The PDK used here is ASAP7 with modified .lib files: the timing, capacitance and power values were changed, while the .lef, .gds and wire RC files are unchanged. All results below are for the modified .lib, and differ from what the original PDK gives.

**config.mk**
```make
export PLATFORM = asap7
export DESIGN_NAME = sum3_share_arbiter
export DESIGN_NICKNAME = d
export VERILOG_FILES = /design/src/rtl/sum3_share_arbiter.sv
export SDC_FILE = /design/constraint.sdc
export NUM_CORES = 1
export LEC_CHECK = 0
export ABC_AREA = 1
export BUFFER_PORTS_ARGS = -buffer_cell BUFx2_ASAP7_75t_R
export CAP_MARGIN = 10
export CORE_ASPECT_RATIO = 1.2
export CORE_UTILIZATION = 49
export CORNER = WC
export DETAILED_ROUTE_END_ITERATION = 8
export GPL_ROUTABILITY_DRIVEN = 0
export PLACE_DENSITY_LB_ADDON = 0.25
export SYNTH_ARGS = -nofsm -noshare
export SYNTH_HDL_FRONTEND = slang
export SYNTH_SLANG_ARGS = --single-unit
export WC_NLDM_LIB_FILES = /design/modified/asap7sc7p5t_AO_RVT_SS_nldm_211120.lib /design/modified/asap7sc7p5t_INVBUF_RVT_SS_nldm_220122.lib /design/modified/asap7sc7p5t_OA_RVT_SS_nldm_211120.lib /design/modified/asap7sc7p5t_SIMPLE_RVT_SS_nldm_211120.lib /design/modified/asap7sc7p5t_SEQ_RVT_SS_nldm_220123.lib
```
**constraint.sdc**
```tcl
# times in ps, capacitances in fF
create_clock -name clk -period 1029 [get_ports clk]
set_input_delay 154.35 -clock clk [delete_from_list [all_inputs] [get_ports clk]]
set_output_delay 154.35 -clock clk [all_outputs]
set_load 1 [all_outputs]
```
**src/rtl/sum3_share_arbiter.sv**
```systemverilog
// Shares one adder computing a+b+c among NREQ requesters, over two steps per operation.
// Build option SUM3ARB_RR_EN: round-robin arbitration if defined, fixed lowest-index priority if not.
module sum3_share_arbiter #(
    parameter int NREQ = 4,
    parameter int W    = 8,
    parameter int IDW  = 2
) (
    input  logic                  clk,
    input  logic                  rst,
    input  logic [NREQ-1:0]       req_valid,
    output logic [NREQ-1:0]       req_ready,
    input  logic [NREQ*3*W-1:0]   req_data,
    output logic                  res_valid,
    input  logic                  res_ready,
    output logic [W+1:0]          res_data,
    output logic [IDW-1:0]        res_id,
    output logic                  busy
);

    // Handshake: a word moves on either port only in a cycle where valid && ready.
    // req_ready is combinational and only asserted in IDLE; res_valid is held until res_ready.
    typedef enum logic [1:0] {IDLE, STEP0, STEP1, OUT} state_t;

    state_t         state, state_nxt;
    logic [W-1:0]   op_a, op_b, op_c;
    logic [IDW-1:0] gnt_id;
    logic [IDW-1:0] win_id;
    logic           win_found;
    logic           accept;
    logic [W:0]     temp;
    logic [W+1:0]   add_x, add_y, add_sum;

`ifdef SUM3ARB_RR_EN
    logic [IDW-1:0] ptr;
    logic [IDW:0]   rr_idx;

    // Search starts at ptr and wraps from NREQ-1 back to 0.
    always_comb begin
        win_found = 1'b0;
        win_id    = '0;
        rr_idx    = '0;
        for (int i = 0; i < NREQ; i++) begin
            rr_idx = {1'b0, ptr} + (IDW+1)'(i);
            if (rr_idx >= (IDW+1)'(NREQ))
                rr_idx = rr_idx - (IDW+1)'(NREQ);
            if (!win_found && req_valid[rr_idx[IDW-1:0]]) begin
                win_found = 1'b1;
                win_id    = rr_idx[IDW-1:0];
            end
        end
    end

    always_ff @(posedge clk) begin
        if (rst)
            ptr <= '0;
        else if (accept)
            ptr <= (win_id == IDW'(NREQ-1)) ? '0 : win_id + 1'b1;
    end
`else
    // Descending scan so the lowest requesting index is the last one written.
    always_comb begin
        win_found = 1'b0;
        win_id    = '0;
        for (int i = NREQ-1; i >= 0; i--) begin
            if (req_valid[i]) begin
                win_found = 1'b1;
                win_id    = IDW'(i);
            end
        end
    end
`endif

    assign accept = (state == IDLE) && !rst && win_found;
    assign busy   = (state != IDLE);

    always_comb begin
        req_ready = '0;
        if (accept)
            req_ready[win_id] = 1'b1;
    end

    // The single shared adder: a+b in STEP0, temp+c in STEP1.
    always_comb begin
        add_x = {2'b00, op_a};
        add_y = {2'b00, op_b};
        if (state == STEP1) begin
            add_x = {1'b0, temp};
            add_y = {2'b00, op_c};
        end
    end

    assign add_sum = add_x + add_y;

    always_ff @(posedge clk) begin
        if (rst)
            state <= IDLE;
        else
            state <= state_nxt;
    end

    always_comb begin
        state_nxt = state;
        case (state)
            IDLE:    if (accept) state_nxt = STEP0;
            STEP0:   state_nxt = STEP1;
            STEP1:   state_nxt = OUT;
            OUT:     if (res_valid && res_ready) state_nxt = IDLE;
            default: state_nxt = IDLE;
        endcase
    end

    always_ff @(posedge clk) begin
        if (rst) begin
            op_a      <= '0;
            op_b      <= '0;
            op_c      <= '0;
            gnt_id    <= '0;
            temp      <= '0;
            res_data  <= '0;
            res_id    <= '0;
            res_valid <= 1'b0;
        end else begin
            case (state)
                IDLE: begin
                    if (accept) begin
                        op_a   <= req_data[(3*W)*win_id + 2*W +: W];
                        op_b   <= req_data[(3*W)*win_id + W   +: W];
                        op_c   <= req_data[(3*W)*win_id       +: W];
                        gnt_id <= win_id;
                    end
                end
                STEP0: temp <= add_sum[W:0];
                STEP1: begin
                    res_data  <= add_sum;
                    res_id    <= gnt_id;
                    res_valid <= 1'b1;
                end
                OUT: begin
                    if (res_valid && res_ready)
                        res_valid <= 1'b0;
                end
                default: ;
            endcase
        end
    end

endmodule

```
**asap7_excerpts/config.mk**
```make
# Some lines of asap7/config.mk
# The design's config.mk overrides what is set with ?=.
export DONT_USE_CELLS          = *x1p*_ASAP7* *xp*_ASAP7*
export DONT_USE_CELLS          += SDF* ICG*
export IO_PLACER_H             ?= M4
export IO_PLACER_V             ?= M5
export PLACE_DENSITY ?= 0.60
export MIN_ROUTING_LAYER       ?= M2
export MIN_CLK_ROUTING_LAYER   ?= M4
export MAX_ROUTING_LAYER       ?= M7
```
**asap7_excerpts/tech.lef**
```lef
# Some lines of asap7/lef/asap7_tech_1x_201209.lef
LAYER M1
  TYPE ROUTING ;
  DIRECTION VERTICAL ;
  PITCH 0.036 ;
  WIDTH 0.018 ;
END M1
LAYER M2
  TYPE ROUTING ;
  DIRECTION HORIZONTAL ;
  WIDTH 0.018 ;
  PITCH 0.045 0.036 ;
END M2
LAYER M3
  TYPE ROUTING ;
  DIRECTION VERTICAL ;
  PITCH 0.036 ;
  WIDTH 0.018 ;
END M3
LAYER M4
  TYPE ROUTING ;
  DIRECTION HORIZONTAL ;
  PITCH 0.048 ;
  WIDTH 0.024 ;
END M4
LAYER M5
  TYPE ROUTING ;
  DIRECTION VERTICAL ;
  PITCH 0.048 ;
  WIDTH 0.024 ;
END M5
LAYER M6
  TYPE ROUTING ;
  DIRECTION HORIZONTAL ;
  PITCH 0.064 ;
  WIDTH 0.032 ;
END M6
LAYER M7
  TYPE ROUTING ;
  DIRECTION VERTICAL ;
  PITCH 0.064 ;
  WIDTH 0.032 ;
  TYPE ROUTING ;
  DIRECTION VERTICAL ;
END M7
# Some lines of asap7/lef/asap7sc7p5t_28_R_1x_220121a.lef
SITE asap7sc7p5t
  CLASS CORE ;
  SIZE 0.054 BY 0.270 ;
END asap7sc7p5t
```
**asap7_excerpts/setRC.tcl**
```tcl
# Some lines of asap7/setRC.tcl
# kohm/um and fF/um, for estimates until the routed wires are extracted.
set_layer_rc -layer M2 -resistance 4.62311E-02 -capacitance 1.84542E-01
set_layer_rc -layer M3 -resistance 3.63251E-02 -capacitance 1.53955E-01
set_layer_rc -layer M4 -resistance 2.03083E-02 -capacitance 1.89434E-01
set_layer_rc -layer M5 -resistance 1.93005E-02 -capacitance 1.71593E-01
set_layer_rc -layer M6 -resistance 1.18619E-02 -capacitance 1.76146E-01
set_layer_rc -layer M7 -resistance 1.25311E-02 -capacitance 1.47030E-01
set_wire_rc -signal -resistance 3.23151E-02 -capacitance 1.73323E-01
set_wire_rc -clock -resistance 5.13971E-02 -capacitance 1.44549E-01
```
**asap7_excerpts/modified/cells.lib**
```liberty
/* modified .lib (not the original values) */
/* An excerpt, not the whole library; the values are the modified ones that the flow read. Cells:
   for some kinds of gate, the type with the most instances after synthesis (run 1). It also covers
   part of the worst setup path after synthesis (run 1). Some of that path's arcs have their delay
   table, with only the index points near the path's slews and loads. Of an arc's conditions, only
   those that set its delay on the path are kept. The other tables are samples, cut to their first
   index points. Units and nominal conditions, the same in each file, are given once. Other cells,
   attributes and tables are omitted. */
/* /design/modified/asap7sc7p5t_AO_RVT_SS_nldm_211120.lib (modified) */
library (asap7sc7p5t_AO_RVT_SS_nldm_211120) {
  delay_model : table_lookup;
  capacitive_load_unit (1,ff);
  leakage_power_unit : "1pW";
  time_unit : "1ps";
  voltage_unit : "1V";
  nom_voltage : 0.63;
  lu_table_template (delay_template_7x7_x1) {
    variable_1 : input_net_transition;
    variable_2 : total_output_net_capacitance;
  }
  power_lut_template (power_template_7x7_x1) {
    variable_1 : input_transition_time;
    variable_2 : total_output_net_capacitance;
  }
  cell (AO21x1_ASAP7_75t_R) {
    area : 0.08748;
    leakage_power () {
      value : 1898.73;
    }
    pin (Y) {
      direction : output;
      function : "(A1 * A2) + (B)";
      max_capacitance : 46.08;
      internal_power () {
        related_pin : "B";
        when : "(!A1 * !A2)";
        rise_power (power_template_7x7_x1) {
          index_1 ("5, 10");
          index_2 ("0.72, 1.44, 2.88");
          values ( \
            "0.146144, 0.150939, 0.154602", \
            "0.141911, 0.146891, 0.150901" \
          );
        }
      }
    }
    pin (A1) {
      direction : input;
      capacitance : 0.663713;
      rise_capacitance : 0.663713;
      fall_capacitance : 0.654107;
    }
    pin (A2) {
      direction : input;
      capacitance : 0.681445;
      rise_capacitance : 0.681138;
      fall_capacitance : 0.681445;
    }
    pin (B) {
      direction : input;
      capacitance : 0.682592;
      rise_capacitance : 0.67769;
      fall_capacitance : 0.682592;
    }
  }
  cell (AOI21x1_ASAP7_75t_R) {
    area : 0.11664;
    pin (Y) {
      direction : output;
      function : "(!A1 * !B) + (!A2 * !B)";
      max_capacitance : 23.04;
      timing () {
        related_pin : "A1";
        timing_sense : negative_unate;
        timing_type : combinational;
        cell_rise (delay_template_7x7_x1) {
          index_1 ("20, 40");
          index_2 ("1.44, 2.88, 5.76");
          values ( \
            "26.3434, 37.1265, 58.3709", \
            "31.2817, 42.5921, 63.9771" \
          );
        }
      }
    }
    pin (A1) {
      direction : input;
      capacitance : 1.32799;
      rise_capacitance : 1.31684;
      fall_capacitance : 1.32799;
    }
    pin (A2) {
      direction : input;
      capacitance : 1.1421;
      rise_capacitance : 1.1421;
      fall_capacitance : 1.1392;
    }
    pin (B) {
      direction : input;
      capacitance : 1.37559;
      rise_capacitance : 1.37559;
      fall_capacitance : 1.37287;
    }
  }
}
/* /design/modified/asap7sc7p5t_INVBUF_RVT_SS_nldm_220122.lib (modified) */
library (asap7sc7p5t_INVBUF_RVT_SS_nldm_211120) {
  lu_table_template (delay_template_7x7_x1) {
    variable_1 : input_net_transition;
    variable_2 : total_output_net_capacitance;
  }
  cell (BUFx12f_ASAP7_75t_R) {
    area : 0.26244;
    pin (Y) {
      direction : output;
      function : "A";
      max_capacitance : 368.64;
      timing () {
        related_pin : "A";
        timing_sense : positive_unate;
        timing_type : combinational;
        cell_rise (delay_template_7x7_x1) {
          index_1 ("20, 40, 80");
          index_2 ("5.76, 11.52, 23.04");
          values ( \
            "28.5751, 32.8012, 40.3183", \
            "35.586, 39.8512, 47.3211", \
            "45.482, 49.8743, 57.5623" \
          );
        }
      }
    }
    pin (A) {
      direction : input;
      capacitance : 2.87204;
      rise_capacitance : 2.87204;
      fall_capacitance : 2.87076;
    }
  }
  cell (BUFx2_ASAP7_75t_R) {
    area : 0.0729;
    leakage_power () {
      value : 1225.84;
    }
    pin (Y) {
      direction : output;
      function : "A";
      max_capacitance : 92.16;
    }
    pin (A) {
      direction : input;
      capacitance : 0.66858;
      rise_capacitance : 0.66858;
      fall_capacitance : 0.668415;
    }
  }
  cell (INVx1_ASAP7_75t_R) {
    area : 0.04374;
    leakage_power () {
      value : 445.51;
    }
    pin (Y) {
      direction : output;
      function : "!A";
      max_capacitance : 46.08;
    }
    pin (A) {
      direction : input;
      capacitance : 0.648218;
      rise_capacitance : 0.648218;
      fall_capacitance : 0.647485;
    }
  }
  cell (INVx2_ASAP7_75t_R) {
    area : 0.05832;
    pin (Y) {
      direction : output;
      function : "!A";
      max_capacitance : 92.16;
      timing () {
        related_pin : "A";
        timing_sense : negative_unate;
        timing_type : combinational;
        cell_fall (delay_template_7x7_x1) {
          index_1 ("10, 20");
          index_2 ("2.88, 5.76, 11.52, 23.04");
          values ( \
            "20.5411, 31.6637, 53.6122, 97.6674", \
            "26.5375, 37.6217, 59.6174, 103.66" \
          );
        }
      }
    }
    pin (A) {
      direction : input;
      capacitance : 1.24248;
      rise_capacitance : 1.24248;
      fall_capacitance : 1.24057;
    }
  }
}
/* /design/modified/asap7sc7p5t_OA_RVT_SS_nldm_211120.lib (modified) */
library (asap7sc7p5t_OA_RVT_SS_nldm_211120) {
  lu_table_template (delay_template_7x7_x1) {
    variable_1 : input_net_transition;
    variable_2 : total_output_net_capacitance;
  }
  cell (OA21x2_ASAP7_75t_R) {
    area : 0.10206;
    leakage_power () {
      value : 3344.21;
    }
    pin (Y) {
      direction : output;
      function : "(A1 * B) + (A2 * B)";
      max_capacitance : 92.16;
      timing () {
        related_pin : "A1";
        timing_sense : positive_unate;
        timing_type : combinational;
        cell_rise (delay_template_7x7_x1) {
          index_1 ("10, 20, 40, 80");
          index_2 ("1.44, 2.88");
          values ( \
            "49.179, 58.1848", \
            "54.5301, 63.493", \
            "64.6693, 73.6007", \
            "80.7779, 89.8828" \
          );
        }
      }
    }
    pin (A1) {
      direction : input;
      capacitance : 0.625866;
      rise_capacitance : 0.620164;
      fall_capacitance : 0.625866;
    }
    pin (A2) {
      direction : input;
      capacitance : 0.662367;
      rise_capacitance : 0.662367;
      fall_capacitance : 0.661417;
    }
    pin (B) {
      direction : input;
      capacitance : 0.648562;
      rise_capacitance : 0.648562;
      fall_capacitance : 0.641167;
    }
  }
}
/* /design/modified/asap7sc7p5t_SIMPLE_RVT_SS_nldm_211120.lib (modified) */
library (asap7sc7p5t_SIMPLE_RVT_SS_nldm_211120) {
  lu_table_template (delay_template_7x7_x1) {
    variable_1 : input_net_transition;
    variable_2 : total_output_net_capacitance;
  }
  power_lut_template (power_template_7x7_x1) {
    variable_1 : input_transition_time;
    variable_2 : total_output_net_capacitance;
  }
  cell (AND2x2_ASAP7_75t_R) {
    area : 0.08748;
    leakage_power () {
      value : 2371.38;
    }
    pin (Y) {
      direction : output;
      function : "(A * B)";
      max_capacitance : 92.16;
      timing () {
        related_pin : "A";
        timing_sense : positive_unate;
        timing_type : combinational;
        cell_rise (delay_template_7x7_x1) {
          index_1 ("5, 10");
          index_2 ("1.44, 2.88");
          values ( \
            "55.2466, 66.3242", \
            "58.0306, 69.1027" \
          );
        }
      }
    }
    pin (A) {
      direction : input;
      capacitance : 0.56832;
      rise_capacitance : 0.56832;
      fall_capacitance : 0.555186;
    }
    pin (B) {
      direction : input;
      capacitance : 0.622793;
      rise_capacitance : 0.622158;
      fall_capacitance : 0.622793;
    }
  }
  cell (FAx1_ASAP7_75t_R) {
    area : 0.20412;
    leakage_power () {
      value : 3448.88;
    }
    pin (CON) {
      direction : output;
      function : "(!A * !B) + (!A * !CI) + (!B * !CI)";
      max_capacitance : 46.08;
      timing () {
        related_pin : "CI";
        timing_sense : negative_unate;
        timing_type : combinational;
        when : "(!A * B)";
        cell_rise (delay_template_7x7_x1) {
          index_1 ("20, 40, 80");
          index_2 ("1.44, 2.88");
          values ( \
            "73.5198, 106.541", \
            "84.1467, 117.504", \
            "106.452, 139.453" \
          );
        }
      }
    }
    pin (SN) {
      direction : output;
      function : "(A * B * !CI) + (A * !B * CI) + (!A * B * CI) + (!A * !B * !CI)";
      max_capacitance : 46.08;
    }
    pin (A) {
      direction : input;
      capacitance : 2.18585;
      rise_capacitance : 2.18585;
      fall_capacitance : 2.18156;
    }
    pin (B) {
      direction : input;
      capacitance : 2.3917;
      rise_capacitance : 2.39038;
      fall_capacitance : 2.3917;
    }
    pin (CI) {
      direction : input;
      capacitance : 1.81493;
      rise_capacitance : 1.80895;
      fall_capacitance : 1.81493;
    }
  }
  cell (NAND2x1_ASAP7_75t_R) {
    area : 0.08748;
    leakage_power () {
      value : 1030.1;
    }
    pin (Y) {
      direction : output;
      function : "(!A) + (!B)";
      max_capacitance : 46.08;
      internal_power () {
        related_pin : "B";
        rise_power (power_template_7x7_x1) {
          index_1 ("5, 10");
          index_2 ("0.72, 1.44, 2.88");
          values ( \
            "0.277153, 0.285822, 0.292128", \
            "0.26577, 0.276625, 0.284143" \
          );
        }
      }
    }
    pin (A) {
      direction : input;
      capacitance : 0.897152;
      rise_capacitance : 0.897152;
      fall_capacitance : 0.865647;
    }
    pin (B) {
      direction : input;
      capacitance : 0.896711;
      rise_capacitance : 0.896621;
      fall_capacitance : 0.896711;
    }
  }
  cell (NAND3x1_ASAP7_75t_R) {
    area : 0.16038;
    pin (Y) {
      direction : output;
      function : "(!A) + (!B) + (!C)";
      max_capacitance : 46.08;
      timing () {
        related_pin : "C";
        timing_sense : negative_unate;
        timing_type : combinational;
        cell_rise (delay_template_7x7_x1) {
          index_1 ("40, 80, 160");
          index_2 ("1.44, 2.88");
          values ( \
            "42.2848, 52.8903", \
            "57.3418, 69.6567", \
            "78.8593, 95.553" \
          );
        }
      }
    }
    pin (A) {
      direction : input;
      capacitance : 1.16914;
      rise_capacitance : 1.16807;
      fall_capacitance : 1.16914;
    }
    pin (B) {
      direction : input;
      capacitance : 1.13598;
      rise_capacitance : 1.13598;
      fall_capacitance : 1.09344;
    }
    pin (C) {
      direction : input;
      capacitance : 1.0857;
      rise_capacitance : 1.0857;
      fall_capacitance : 1.03483;
    }
  }
  cell (NOR2x1_ASAP7_75t_R) {
    area : 0.08748;
    leakage_power () {
      value : 1122.6;
    }
    pin (Y) {
      direction : output;
      function : "(!A * !B)";
      max_capacitance : 46.08;
      timing () {
        related_pin : "A";
        timing_sense : negative_unate;
        timing_type : combinational;
        cell_rise (delay_template_7x7_x1) {
          index_1 ("5, 10");
          index_2 ("0.72, 1.44, 2.88");
          values ( \
            "23.1482, 30.8674, 46.1372", \
            "25.8575, 33.6339, 48.9665" \
          );
        }
      }
    }
    pin (A) {
      direction : input;
      capacitance : 1.25987;
      rise_capacitance : 1.22354;
      fall_capacitance : 1.25987;
    }
    pin (B) {
      direction : input;
      capacitance : 1.28058;
      rise_capacitance : 1.28058;
      fall_capacitance : 1.27827;
    }
  }
  cell (OR3x1_ASAP7_75t_R) {
    area : 0.08748;
    leakage_power () {
      value : 1069.55;
    }
    pin (Y) {
      direction : output;
      function : "(A) + (B) + (C)";
      max_capacitance : 46.08;
      timing () {
        related_pin : "A";
        timing_sense : positive_unate;
        timing_type : combinational;
        cell_rise (delay_template_7x7_x1) {
          index_1 ("5, 10");
          index_2 ("0.72, 1.44");
          values ( \
            "20.2133, 25.3341", \
            "22.0458, 27.1917" \
          );
        }
      }
    }
    pin (A) {
      direction : input;
      capacitance : 0.790818;
      rise_capacitance : 0.790818;
      fall_capacitance : 0.789752;
    }
    pin (B) {
      direction : input;
      capacitance : 0.7357;
      rise_capacitance : 0.726205;
      fall_capacitance : 0.7357;
    }
    pin (C) {
      direction : input;
      capacitance : 0.736451;
      rise_capacitance : 0.723586;
      fall_capacitance : 0.736451;
    }
  }
  cell (XOR2x2_ASAP7_75t_R) {
    area : 0.16038;
    leakage_power () {
      value : 2797.8;
    }
    pin (Y) {
      direction : output;
      function : "(A * !B) + (!A * B)";
      max_capacitance : 92.16;
      timing () {
        related_pin : "A";
        timing_sense : positive_unate;
        timing_type : combinational;
        when : "!B";
        cell_rise (delay_template_7x7_x1) {
          index_1 ("5, 10, 20");
          index_2 ("1.44, 2.88");
          values ( \
            "48.5949, 57.5769", \
            "50.7377, 59.7005", \
            "54.4288, 63.3914" \
          );
        }
      }
    }
    pin (A) {
      direction : input;
      capacitance : 0.915035;
      rise_capacitance : 0.846188;
      fall_capacitance : 0.915035;
    }
    pin (B) {
      direction : input;
      capacitance : 0.973248;
      rise_capacitance : 0.973248;
      fall_capacitance : 0.964604;
    }
  }
}
/* /design/modified/asap7sc7p5t_SEQ_RVT_SS_nldm_220123.lib (modified) */
library (asap7sc7p5t_SEQ_RVT_SS_nldm_220123) {
  lu_table_template (delay_template_7x7) {
    variable_1 : input_net_transition;
    variable_2 : total_output_net_capacitance;
  }
  power_lut_template (passive_power_template_7x1) {
    variable_1 : input_transition_time;
  }
  cell (DFFHQNx1_ASAP7_75t_R) {
    area : 0.2916;
    leakage_power () {
      value : 2927.86;
    }
    pin (QN) {
      direction : output;
      function : "IQN";
      max_capacitance : 46.08;
      timing () {
        related_pin : "CLK";
        timing_sense : non_unate;
        timing_type : rising_edge;
        cell_rise (delay_template_7x7) {
          index_1 ("5, 10");
          index_2 ("5.76, 11.52, 23.04");
          values ( \
            "160.831, 216.309, 324.263", \
            "163.465, 218.947, 326.901" \
          );
        }
      }
    }
    pin (CLK) {
      direction : input;
      capacitance : 0.451104;
      rise_capacitance : 0.451033;
      fall_capacitance : 0.451104;
      internal_power () {
        when : "(!D * !QN)";
        fall_power (passive_power_template_7x1) {
          index_1 ("5, 10");
          values ( \
            "0.649875, 0.646847" \
          );
        }
      }
    }
    pin (D) {
      direction : input;
      capacitance : 0.529973;
      rise_capacitance : 0.529973;
      fall_capacitance : 0.523844;
    }
    ff (IQN,IQNN) {
      clocked_on : "CLK";
      next_state : "!D";
    }
  }
}
```
(results with the modified .lib)
**The excerpt's cells in the synthesized netlist (run 1)**

Cells by type:

| cell type | number | total area (um2) |
|---|---|---|
| AO21x1 | 98 | 8.573 |
| NAND2x1 | 91 | 7.961 |
| INVx1 | 64 | 2.799 |
| DFFHQNx1 | 50 | 14.580 |
| AOI21x1 | 28 | 3.266 |
| NAND3x1 | 27 | 4.330 |
| BUFx2 | 25 | 1.822 |
| OA21x2 | 17 | 1.735 |
| AND2x2 | 16 | 1.400 |
| NOR2x1 | 8 | 0.700 |
| XOR2x2 | 4 | 0.642 |
| INVx2 | 4 | 0.233 |
| OR3x1 | 3 | 0.262 |
| BUFx12f | 2 | 0.525 |
| FAx1 | 2 | 0.408 |
| other types (15) | 61 | 7.407 |
| all cells | 500 | 56.643 |

**Worst setup path after synthesis (run 1), arc by arc**

No wires, ideal clock.

- Kind: register to register
- Launch clock arrival: 0.0 ps

Arcs:

| cell type | pins | transitions | slew at the input (ps) | load (fF) | cell delay (ps) | output arrival (ps) |
|---|---|---|---|---|---|---|
| DFFHQNx1 | CLK to QN | rise to rise | 0.0 | 8.35 | 183.2 | 183.2 |
| INVx6 | A to Y | rise to fall | 193.0 | 8.58 | 71.4 | 254.5 |
| NAND2x2 | B to Y | fall to rise | 83.7 | 4.35 | 52.3 | 306.8 |
| BUFx12f | A to Y | rise to rise | 60.6 | 11.90 | 45.3 | 352.1 |
| BUFx12f | A to Y | rise to rise | 24.8 | 7.71 | 31.7 | 383.8 |
| INVx2 | A to Y | rise to fall | 17.9 | 5.85 | 36.7 | 420.5 |
| NAND2x1 | B to Y | fall to rise | 49.9 | 0.65 | 27.0 | 447.5 |
| INVx1 | A to Y | rise to fall | 35.7 | 0.68 | 26.4 | 473.9 |
| AO21x1 | B to Y | fall to fall | 26.2 | 1.61 | 48.2 | 522.1 |
| INVx1 | A to Y | fall to rise | 28.4 | 0.90 | 29.5 | 551.6 |
| NAND2x1 | B to Y | rise to fall | 34.3 | 1.81 | 25.6 | 577.2 |
| FAx1 | CI to CON | fall to rise | 29.6 | 2.46 | 102.0 | 679.2 |
| INVx1 | A to Y | rise to fall | 179.2 | 2.41 | 90.3 | 769.6 |
| NAND3x1 | C to Y | fall to rise | 101.2 | 1.74 | 65.8 | 835.4 |
| NAND2x2 | A to Y | rise to fall | 70.2 | 1.33 | 23.7 | 859.1 |
| AOI21x1 | A1 to Y | fall to rise | 36.5 | 2.91 | 41.9 | 901.0 |
| NAND3x1 | A to Y | rise to fall | 64.6 | 3.02 | 40.5 | 941.5 |
| NAND2x2 | B to Y | fall to rise | 51.3 | 2.47 | 33.8 | 975.2 |
| OA21x2 | A1 to Y | rise to rise | 39.9 | 0.53 | 59.0 | 1034.2 |

- Arrival time: 1034.2 ps
- Required time: 985.2 ps
- Setup slack: -49.0 ps

(results with the modified .lib)
==> results.md, run 1 <==
* Switching power at 116 uW
* Number of library cell types mapped by synthesis at 30
* Final-stage net count at 714
* Sequential fraction of the synthesis area at between 20% and 30%
* Post-detailed-routing wire length at approximately 1200 um
* Final hold violation count at 0
* TritonCTS clock tree: done
* Die area at 163 um2
* Filler instances at 667
* Diodes inserted at 0
* First-iteration detailed-routing DRC count at 66
* Power share of the clock group at 8.9%
* Std-Cell Rows at 43
* Clock transition at the registers of the reported paths at between 40 and 50 ps
* Vias in the first global route at 4357
* Vert. Die Dim at 13.8 um
* Final clock skew at approximately 7.6 ps
* Hold-fix buffer count after cts at 0
* Largest driver fanout on the critical path at 11
* Layout area overhead at 18.8%
* Sink Count at 50
* Pin count of the biggest net entering global routing at 47
* Average wire length per cell after detail routing at 1.68 um
* Maximum count of clock buffers along a single path at 2
* Post-route ant nets at 0
* Critical Path RT at 1094 ps
* Placed cell count at 686
* Post-Layout Cell Count at 696
* Insertion delay to the later sink of the worst-skew pair at 97 ps
* Aggregate negative setup slack at 0 ps
* Net Sw Frac at 36.2%
* Minimum clock period after layout at 970 ps
* Cell taking the most area after synthesis: DFFHQNx1
* Setup repair after global routing missed its margin: no
* Count of vias placed by the detailed router at ~4400
* Pre-CTS worst setup slack at 26.1 ps
* Sequential share of power at approximately a third
* Total CTS buffers at 5
* Relative contribution of combinational cells to total power at 57.1%
* Remaining routing DRC violations at 0
* Endpoints failing setup at 0
* Post-synth design cell area at about 57 um2
* Area of the core at 113 um2
* Reported max-cap violation count at 0
* Arrival time reported for the critical path endpoint at 1035 ps
* Total Routing Usage GR at between 8 and 9%
* Static leakage at 0.679 uW
* Average cell area after synthesis at 0.113 um2
* Total power divided by cell area at 4750 nW/um2
* GRT Residual Overflow at 0
* Fraction of layout instances using a drive strength above 1 at between 30% and 40%
* Number of warnings issued by yosys at 1
* DIE WIDTH at 11.8 um
* Highest achievable clock rate at 1030 MHz
* Flops & latches, synth at 50
* Mapped Nets at ~610
* Normalized max-slew margin at 20.0%
* Top-area cell type share of the netlist area at approximately a quarter
* Placed standard-cell area at 66.1 um2
* Clock Root Buffer: BUFx4
* Htree depth at 2
* Int Pwr at 203 uW
* Post-layout instance area at between 60 and 70 um2
* DPL Wire Length at 963 um
* Peak supply drop at between 2000 and 3000 uV
* Drt first pass iters at 4
* Post-Synthesis Cells at 500
* Setup crit end kind: register
* Final setup margin at 59.0 ps
* Setup crit start kind: register
* Starting utilization of the core area at between 40% and 50%
* Boundary pin count at ~120
* First-pass GRT wire length at 1940 um
* Final Slew Violations at 0
* Min-delay worst type: in2reg
* Period utilisation layout at 94.3%
* Worst Max-Slew Pin Slew at 256 ps
* Input/output buffers at 120
* Biggest area contributors in the synthesized netlist: DFFHQNx1, AO21x1, NAND2x1
* Category of the most critical setup path: reg2reg
* Drt via density at 6.36
* Result of the run: finished, final reports clean
-- layout make-up --
| type | count | area (um2) | share of cell area, % |
|---|---|---|---|
| Clock buffer | 6 | 0.773 | 1.15 |
| Clock inverter | 2 | 0.190 | 0.282 |
| Inverter | 70 | 3.35 | 4.98 |
| Multi-Input combinational cell | 346 | 35.8 | 53.2 |
| Sequential cell | 50 | 14.6 | 21.7 |
| Tap cell | 86 | 2.51 | 3.73 |
| Timing Repair Buffer | 136 | 10.0 | 14.9 |
-- final timing paths --
check / startpoint / slack, ps / cells after the start / endpoint
min: res_ready / 98 / 3 / res_valid
max reg2reg: state[1] / 59 / 19 / res_data[7]
min reg2reg: gnt_id[0] / 115 / 1 / res_id[0]
max: state[1] / 59 / 19 / res_data[7]
-- registers in the layout, summed over array words and instances, names as in the netlist --
register   flops
temp           9
gnt_id         2
res_id         2
state          2
op_c           8
op_a           8
op_b           8
res_valid      1
res_data      10
-- cell usage in the layout, fill, tap and decap left out, drive strengths merged --
cell type,count
OAI22,1
NOR2,9
OA211,1
OR3,3
AO32,14
AO22,10
INV,72
NAND3,28
FA,2
AND5,1
BUF,142
DFFHQN,50
AOI21,28
AND3,8
OA21,17
OR4,1
OAI21,2
XOR2,4
AO21,98
NAND2,103
AND2,16
-- worst max-delay path, stage by stage, from the launching register on --
cell,delay (ps)
DFFHQNx2,175
INVx6,36
NAND2x2,48
INVx6,46
NAND2x1,22
INVx1,26
AO21x1,41
INVx1,31
NAND2x1,36
FAx1,64
BUFx3,55
FAx1,61
INVx1,77
NAND3x1,45
AOI21x1,31
NAND2x1,37
NAND2x1,24
NAND2x1,23
NAND2x1,29
AOI21x1,26
-- kinds of logic (layout without fill, tap and decap cells) --
logic type,after synthesis,in the layout,share of synthesized area (%)
xor+xnor,4,4,1.13
simple gates,169,169,31.4
flops,50,50,25.7
compound gates,171,171,30.0
fa+ha+maj,2,2,0.721
buf+inv,104,214,11.0
-- per-stage QoR --
stage	hold slack, ps	utilization, %	total power, uW
final	97.7	59.3	319
after global routing	96.9	59.3	330
after CTS	96.8	59.1	320
after detailed placement	121	58.3	294
after global placement	122	58.3	292
after floorplan	113	-	273
-- metal layers --
metal	global-route usage, %	vias up	wire [um]
M1	-	1863	-
M2	18.9	2263	432
M3	16.4	246	522
M4	5.35	52	155
M5	3.13	0	55
M6	0	0	0
M7	0	-	0
-- power by group through the flow --
stage / Combinational [uW] / Sequential [uW] / Clock (uW)
after global routing: 191 / 109 / 29.9
after global placement: 180 / 112 / 0
after floorplan: 163 / 110 / 0
after detailed placement: 182 / 112 / 0
final: 182 / 109 / 28.3
after CTS: 182 / 109 / 28.6
-- synth_stat cells, drive strengths merged --
library cell / number
NAND2: 103
AO21: 98
INV: 70
DFFHQN: 50
BUF: 34
AOI21: 28
NAND3: 28
OA21: 17
AND2: 16
AO32: 14
AO22: 10
NOR2: 9
AND3: 8
XOR2: 4
OR3: 3
FA: 2
OAI21: 2
AND5: 1
OA211: 1
OAI22: 1
OR4: 1
-- timing repair --
item,4_1_cts,5_1_grt
setup buffers,0,2
setup endpoints to repair,0,11
gates resized for setup,0,1
No activity file was read; power rests on OpenSTA's default activity.
==> run 2: changes to the inputs <==
ABC_AREA = 0   (was 1)
CTS_CLUSTER_SIZE = 12   (was not set)
PLACE_DENSITY = 0.79   (was not set)
PLACE_DENSITY_LB_ADDON = not set   (was 0.25)
(results with the modified .lib)
==> run 2 against run 1 <==
Clock skew fell by 0.80 ps. First-iteration DRC count rose by 71%. Non-clock buffer count fell by 5. Critical path depth fell by 8. Design area fell by 3.6%. Clock power fell by 13%. Sequential power fell by 22%. Die area fell by 3.2%. Combinational power fell by 54%. Worst hold slack got worse by 0.98 ps.
==> results.md, run 2 <==
* CTS resizes at 0
* Vert. Die Dim at ~14 um
* Commonest cells after routing, fill and taps aside: BUFx2, AND2x2, AO21x1, DFFHQNx1, OA211x2
* Final Slew Violations at 0
* Combinational family with the most area after synthesis: simple AND/OR/NAND/NOR gates
* Post-detailed-routing wire length at 1140 um
* Vias in the first global route at 4288
* DIE WIDTH at between 10 and 15 um
* Adder and majority gate portion of the synthesized area at around 2.2%
* Endpoints failing setup at 0
* Post-route ant nets at 0
* Mapped Nets at 582
* Remaining routing DRC violations at 0
* Final core utilization at 59.9%
* Sink Count at 50
* Fraction of layout instances using a drive strength above 1 at a little under three fifths
* GRT Residual Overflow at 0
* Synth async-reset ratio at 0%
* Layout area overhead at 19.1%
* Area of the core at about 110 um2
* Cell taking the most area after synthesis: DFFHQNx1
* Post-synth design cell area at around 55 um2
* Total power divided by cell area at 2980 nW/um2
* Clock Root Buffer: BUFx4
* Worst Max-Slew Pin Slew at 274 ps
* Setup crit end kind: register
* Number of library cell types mapped by synthesis at 29
* Largest reg by FF count: res_data
* Reported max-cap violation count at 0
* Final hold violation count at 0
* Clock transition at the registers of the reported paths at 47 ps
* Number of setup buffers added after CTS at 0
* Min-delay worst type: in2reg
* Total CTS buffers at 5
* Post-Synthesis Cells at about 480
* Maximum count of clock buffers along a single path at 2
* Peak supply drop at 1340 uV
* Starting utilization of the core area at 50.3%
* Boundary pin count at 121
* Predominant post-synthesis flop cell: DFFHQNx1
* Diodes inserted at 0
* Std-Cell Rows at 42
* Largest registers: res_data x10, temp x9
* Total Routing Usage GR at just under 9%
* First-pass GRT wire length at 1890 um
* Average cell area after synthesis at 0.114 um2
* Most repeated cell in the gate-level netlist after synthesis: AND2x2
* Synthesized-area fraction occupied by and/or/nand/nor cells at 33.5%
* Drt first pass iters at 3
* Hold-fix buffer count after cts at 0
* Average wire length per cell after detail routing at 1.71 um
* Sequential fraction of the synthesis area at 26.8%
* Post-layout instance area at 64.9 um2
* Area share of xor/xnor cells in the synthesized design at under 10%
* Result of the run: finished, final reports clean
* DPL Wire Length at 910 um
* Setup crit start kind: register
* Largest driver fanout on the critical path at 5
* Post-synthesis compound-gate area fraction at 25.5%
* Final clock skew at 6.77 ps
* Insertion delay to the later sink of the worst-skew pair at around 97 ps
* Static leakage at around 0.8 uW
* Flops & latches, synth at 50
* Die area at 158 um2
* Count of vias placed by the detailed router at ~4500
* Pin count of the biggest net entering global routing at 50
* Category of the most critical setup path: reg2reg
* Top-area cell type share of the netlist area at between 20% and 30%
* Htree depth at 2
* Drt via density at 6.71
* Arrival time reported for the critical path endpoint at ~1000 ps
* Highest achievable clock rate at 1060 MHz
* Filler instances at 656
* Normalized max-slew margin at 14.5%
* Period utilisation layout at 92.1%
* Input/output buffers at 120
* Number of warnings issued by yosys at 1
* Minimum clock period after layout at 947 ps
* Post-route worst hold slack at 96.8 ps
* TritonCTS clock tree: done
* Number of flip-flops under the largest register name at 10
* First-iteration detailed-routing DRC count at 113
* Biggest area contributors in the synthesized netlist: DFFHQNx1, AND2x2, AO21x1
* Setup repair after global routing missed its margin: no
* Placed standard-cell area at between 60 and 70 um2
* Final-stage net count at 686
* Most frequent standard cell in the layout excluding fill and tap cells: BUFx2
* Critical Path RT at 1125 ps
* Most frequent cells after synthesis: AND2x2, AO21x1, DFFHQNx1
-- run 2: cell count changes in the layout (fill, tap and decap cells not counted), moves of 20 or more --
cell / previous run / this run
AND2x2: 16 / 83
AO21x1: 98 / 66
AOI21x1: 28 / 7
INVx1: 62 / 24
NAND2x1: 91 / 15
NAND3x1: 27 / 0
NOR2x1: 8 / 28
OA211x2: 1 / 43
OR3x1: 3 / 39
-- run 2: path summary, 6_finish.rpt --
check	cells after the start	slack, ps	from	to
max	11	82	state[1]	res_data[8]
min	2	97	rst	res_data[9]
max reg2reg	11	82	state[1]	res_data[8]
min reg2reg	2	139	res_data[7]	res_data[7]
-- run 2: cell families (layout without fill, tap and decap cells) --
group | Yosys count | in the layout
AO/OA/AOI/OAI | 136 | 136
AND/OR/NAND/NOR | 205 | 205
adder cells (fa/ha/maj) | 8 | 8
XOR/XNOR | 17 | 17
buffers and inverters | 61 | 166
flip-flops | 50 | 50
-- run 2: critical path, stage by stage, from the launching register on --
cell and delay, ps:
DFFHQNx2 148, INVx3 49, AND2x4 84, OR3x1 56, AND2x4 70, FAx1 82
INVx1 44, OA211x2 101, OA21x2 74, OA211x2 102, AND2x2 86, OR3x1 49
-- run 2: final cells by class --
| type | instances | area [um2] | share of cell area [%] |
|---|---|---|---|
| Clock buffer | 6 | 0.598 | 0.921 |
| Multi-Input combinational cell | 366 | 36.2 | 55.8 |
| Clock inverter | 2 | 0.190 | 0.292 |
| Timing Repair Buffer | 131 | 9.59 | 14.8 |
| Tap cell | 84 | 2.45 | 3.77 |
| Sequential cell | 50 | 14.6 | 22.5 |
| Inverter | 27 | 1.24 | 1.91 |
-- run 2: metal layers --
layer | track usage [%] | wire length [um]
M7 | 0 | 0
M6 | 0 | 0
M5 | 2.73 | 48
M4 | 4.23 | 133
M3 | 16.7 | 511
M2 | 19.9 | 446
-- run 2: per-stage QoR --
stage | cells | total power [uW] | worst slack, ps | setup TNS [ps]
after detailed placement | 658 | 172 | 88.4 | 0
after global routing | 666 | 199 | 58.2 | 0
final | 666 | 194 | 81.5 | 0
after global placement | 658 | 171 | 103 | 0
after CTS | 666 | 194 | 79.2 | 0
after floorplan | 477 | 160 | -22.6 | -41.2
-- run 2: power breakdown --
part | internal, uW | switching [uW] | leakage, uW
clock network | 9.31 | 15.4 | 0.00829
logic | 52.6 | 30.1 | 0.659
registers | 78.0 | 7.35 | 0.129
total | 140 | 52.9 | 0.796
==> run 3: changes to the inputs <==
==> constraint.sdc (replaced) <==
# times in ps, capacitances in fF
create_clock -name clk -period 860 [get_ports clk]
set_input_delay 172 -clock clk [delete_from_list [all_inputs] [get_ports clk]]
set_output_delay 172 -clock clk [all_outputs]
set_load 1 [all_outputs]
(results with the modified .lib)
==> run 3 against run 2 <==
The run now ends with setup timing unresolved. Via count rose by 1.3%. Combinational power increased by 22%. Sequential cell count unchanged. Total power grew 20%. Clock power grew 16%. Largest power group unchanged. First-iteration DRC count decreased by 18%. Sequential share of layout area decreased by 0.32 points. Worst hold slack better by 14 ps. Register-to-register slack worse by 140 ps.
==> results.md, run 3 (synthesis gave the netlist of run 2 again) <==
* Result of the run: finished with violations
* Violated checks: setup timing
* Post-layout instance area at 65.8 um2
* Arrival time reported for the critical path endpoint at 1014 ps
* Most frequent standard cell in the layout excluding fill and tap cells: BUFx2
* Final core utilization at 60.7%
* TritonCTS clock tree: done
* Minimum clock period after layout at 919 ps
* Reg-to-reg critical path endpoint: res_data[8]
* Final setup margin at -59.0 ps
* Pin count of the biggest net entering global routing at 50
* Peak supply drop at 1660 uV
* Remaining routing DRC violations at 0
* Number of flip-flops under the largest register name at 10
* Total power divided by cell area at 3540 nW/um2
* Setup crit start kind: register
* Total CTS buffers at 5
* GRT Residual Overflow at 0
* Start of the worst register-to-register path: state[1]
* Static leakage at slightly above 0.8 uW
* Normalized max-slew margin at 28.4%
* Fraction of layout instances using a drive strength above 1 at 55.8%
* Sink Count at 50
* Commonest cells after routing, fill and taps aside: BUFx2, AND2x2, AO21x1, DFFHQNx1, OA211x2
* Insertion delay to the later sink of the worst-skew pair at 95 ps
* Min-delay worst type: in2reg
* Drt via density at 6.70
* Layout area overhead at 20.8%
* Count of vias placed by the detailed router at 4524
* Diodes inserted at 0
* Worst Max-Slew Pin Slew at about 230 ps
* Drt first pass iters at 4
* Total Routing Usage GR at 9.08%
* Worst Min Path Start: rst
* Number of cells on the worst hold path at 2
* Clock transition at the registers of the reported paths at 44 ps
* Placed standard-cell area at 64.9 um2
* Largest reg by FF count: res_data
* Maximum count of clock buffers along a single path at 2
* Area of the core at between 100 and 150 um2
* Final Slew Violations at 0
* Vert. Die Dim at 13.6 um
* Final clock skew at 6.38 ps
* Htree depth at 2
* Period utilisation layout at 107%
* DPL Wire Length at 936 um
* Input/output buffers at 120
* Reg2reg path depth at 12
* Final hold violation count at 0
* Std-Cell Rows at 42
* Largest driver fanout on the critical path at 4
* Average wire length per cell after detail routing at around 1.7 um
* Setup crit end kind: register
* Critical Path Slowest Stage Cell: DFFHQNx2
* Hold-fix buffer count after cts at 0
* Starting utilization of the core area at between 50% and 60%
* Critical Path RT at 955 ps
* First-pass GRT wire length at 1940 um
* DIE WIDTH at between 10 and 15 um
* Slack of the worst reg-to-reg path at -59 ps
* Reported max-cap violation count at 0
* Post-route ant nets at 0
* Vias in the first global route at 4373
* Setup repair after global routing missed its margin: yes
* Highest achievable clock rate at 1090 MHz
* Final-stage net count at 695
* Endpoints failing setup at 13
* Die area at approximately 160 um2
* Boundary pin count at 121
* Delay contributed by the slowest stage of the critical path at approximately 160 ps
* Cell breakdown of the critical path: INVx3 > BUFx6f > NAND2x2 > OR3x1 > AND2x4 > FAx1 > INVx1 > OA211x2 > OA21x2 > OA211x2 > AND2x2 > OR3x1
* Category of the most critical setup path: reg2reg
* First-iteration detailed-routing DRC count at 93
* Clock Root Buffer: BUFx4
* Post-detailed-routing wire length at around 1200 um
* Worst-case hold path end point: res_data[9]
* Largest registers: res_data x10, temp x9
## run 3: changes by cell type in the layout (fill, tap and decap cells not counted), sizes merged
cell	change
BUF	+10
INV	-1
## run 3: cell type report
cell class | instances | area (um2)
fillers | 637 | 42.6
multi-input cells | 366 | 36.3
flip-flops and latches | 50 | 14.6
repair buffers | 140 | 10.4
well taps | 84 | 2.45
inverters | 27 | 1.24
clock buffers | 7 | 0.714
clock inverters | 1 | 0.0437
## run 3: worst max path at each step
stage	depth (start not counted)	endpoint	start
6_report	12	res_data[8]	state[1]
5_1_grt	13	res_data[8]	state[1]
4_1_cts	12	res_data[8]	state[1]
3_5_place_dp	11	res_data[8]	state[1]
3_3_place_gp	11	res_data[8]	state[1]
2_1_floorplan	14	res_data[8]	state[1]
## run 3: through the flow
stage / hold WS [ps] / TNS [ps] / setup slack (ps) / power (uW) / cells
CTS: 112 / -526 / -62.6 / 233 / 675
global placement: 140 / -256 / -42.8 / 206 / 666
global route: 110 / -882 / -84.6 / 239 / 675
detailed placement: 143 / -460 / -60.0 / 207 / 666
finish: 110 / -553 / -59.0 / 233 / 675
floorplan: 135 / -2158 / -191 / 192 / 477
## run 3: repair_timing
item / in CTS / in global routing
setup endpoints to repair: 13 / 29
pin swaps: 15 / 9
setup buffers: 2 / 1
gates resized for setup: 0 / 2
gates cloned: 0 / 0
endpoints found under the hold margin: 0 / 0
## run 3: report_power, final
| part | switching [uW] | internal [uW] |
|---|---|---|
| Sequential | 8.36 | 93.4 |
| Combinational | 37.2 | 64.6 |
| Clock | 16.9 | 11.7 |
## run 3: worst max-delay path, delay by kind of cell (launching register included)
kind | cells | cell delay [ps]
AND/OR/NAND/NOR | 5 | 267
AO/OA/AOI/OAI | 3 | 273
adder cells (fa/ha/maj) | 1 | 88
buffers and inverters | 3 | 130
flip-flops | 1 | 160
## run 3: routing by layer
| layer | track usage (%) | up-vias | share of wire, % | routed length, um |
|---|---|---|---|---|
| M3 | 17.4 | 280 | 45 | 519 |
| M6 | 0 | 0 | 0 | 0 |
| M5 | 3.07 | 0 | 4.7 | 54 |
| M4 | 4.36 | 53 | 12 | 134 |
| M2 | 19.7 | 2329 | 39 | 447 |
| M1 | - | 1862 | - | - |
| M7 | 0 | - | 0 | 0 |
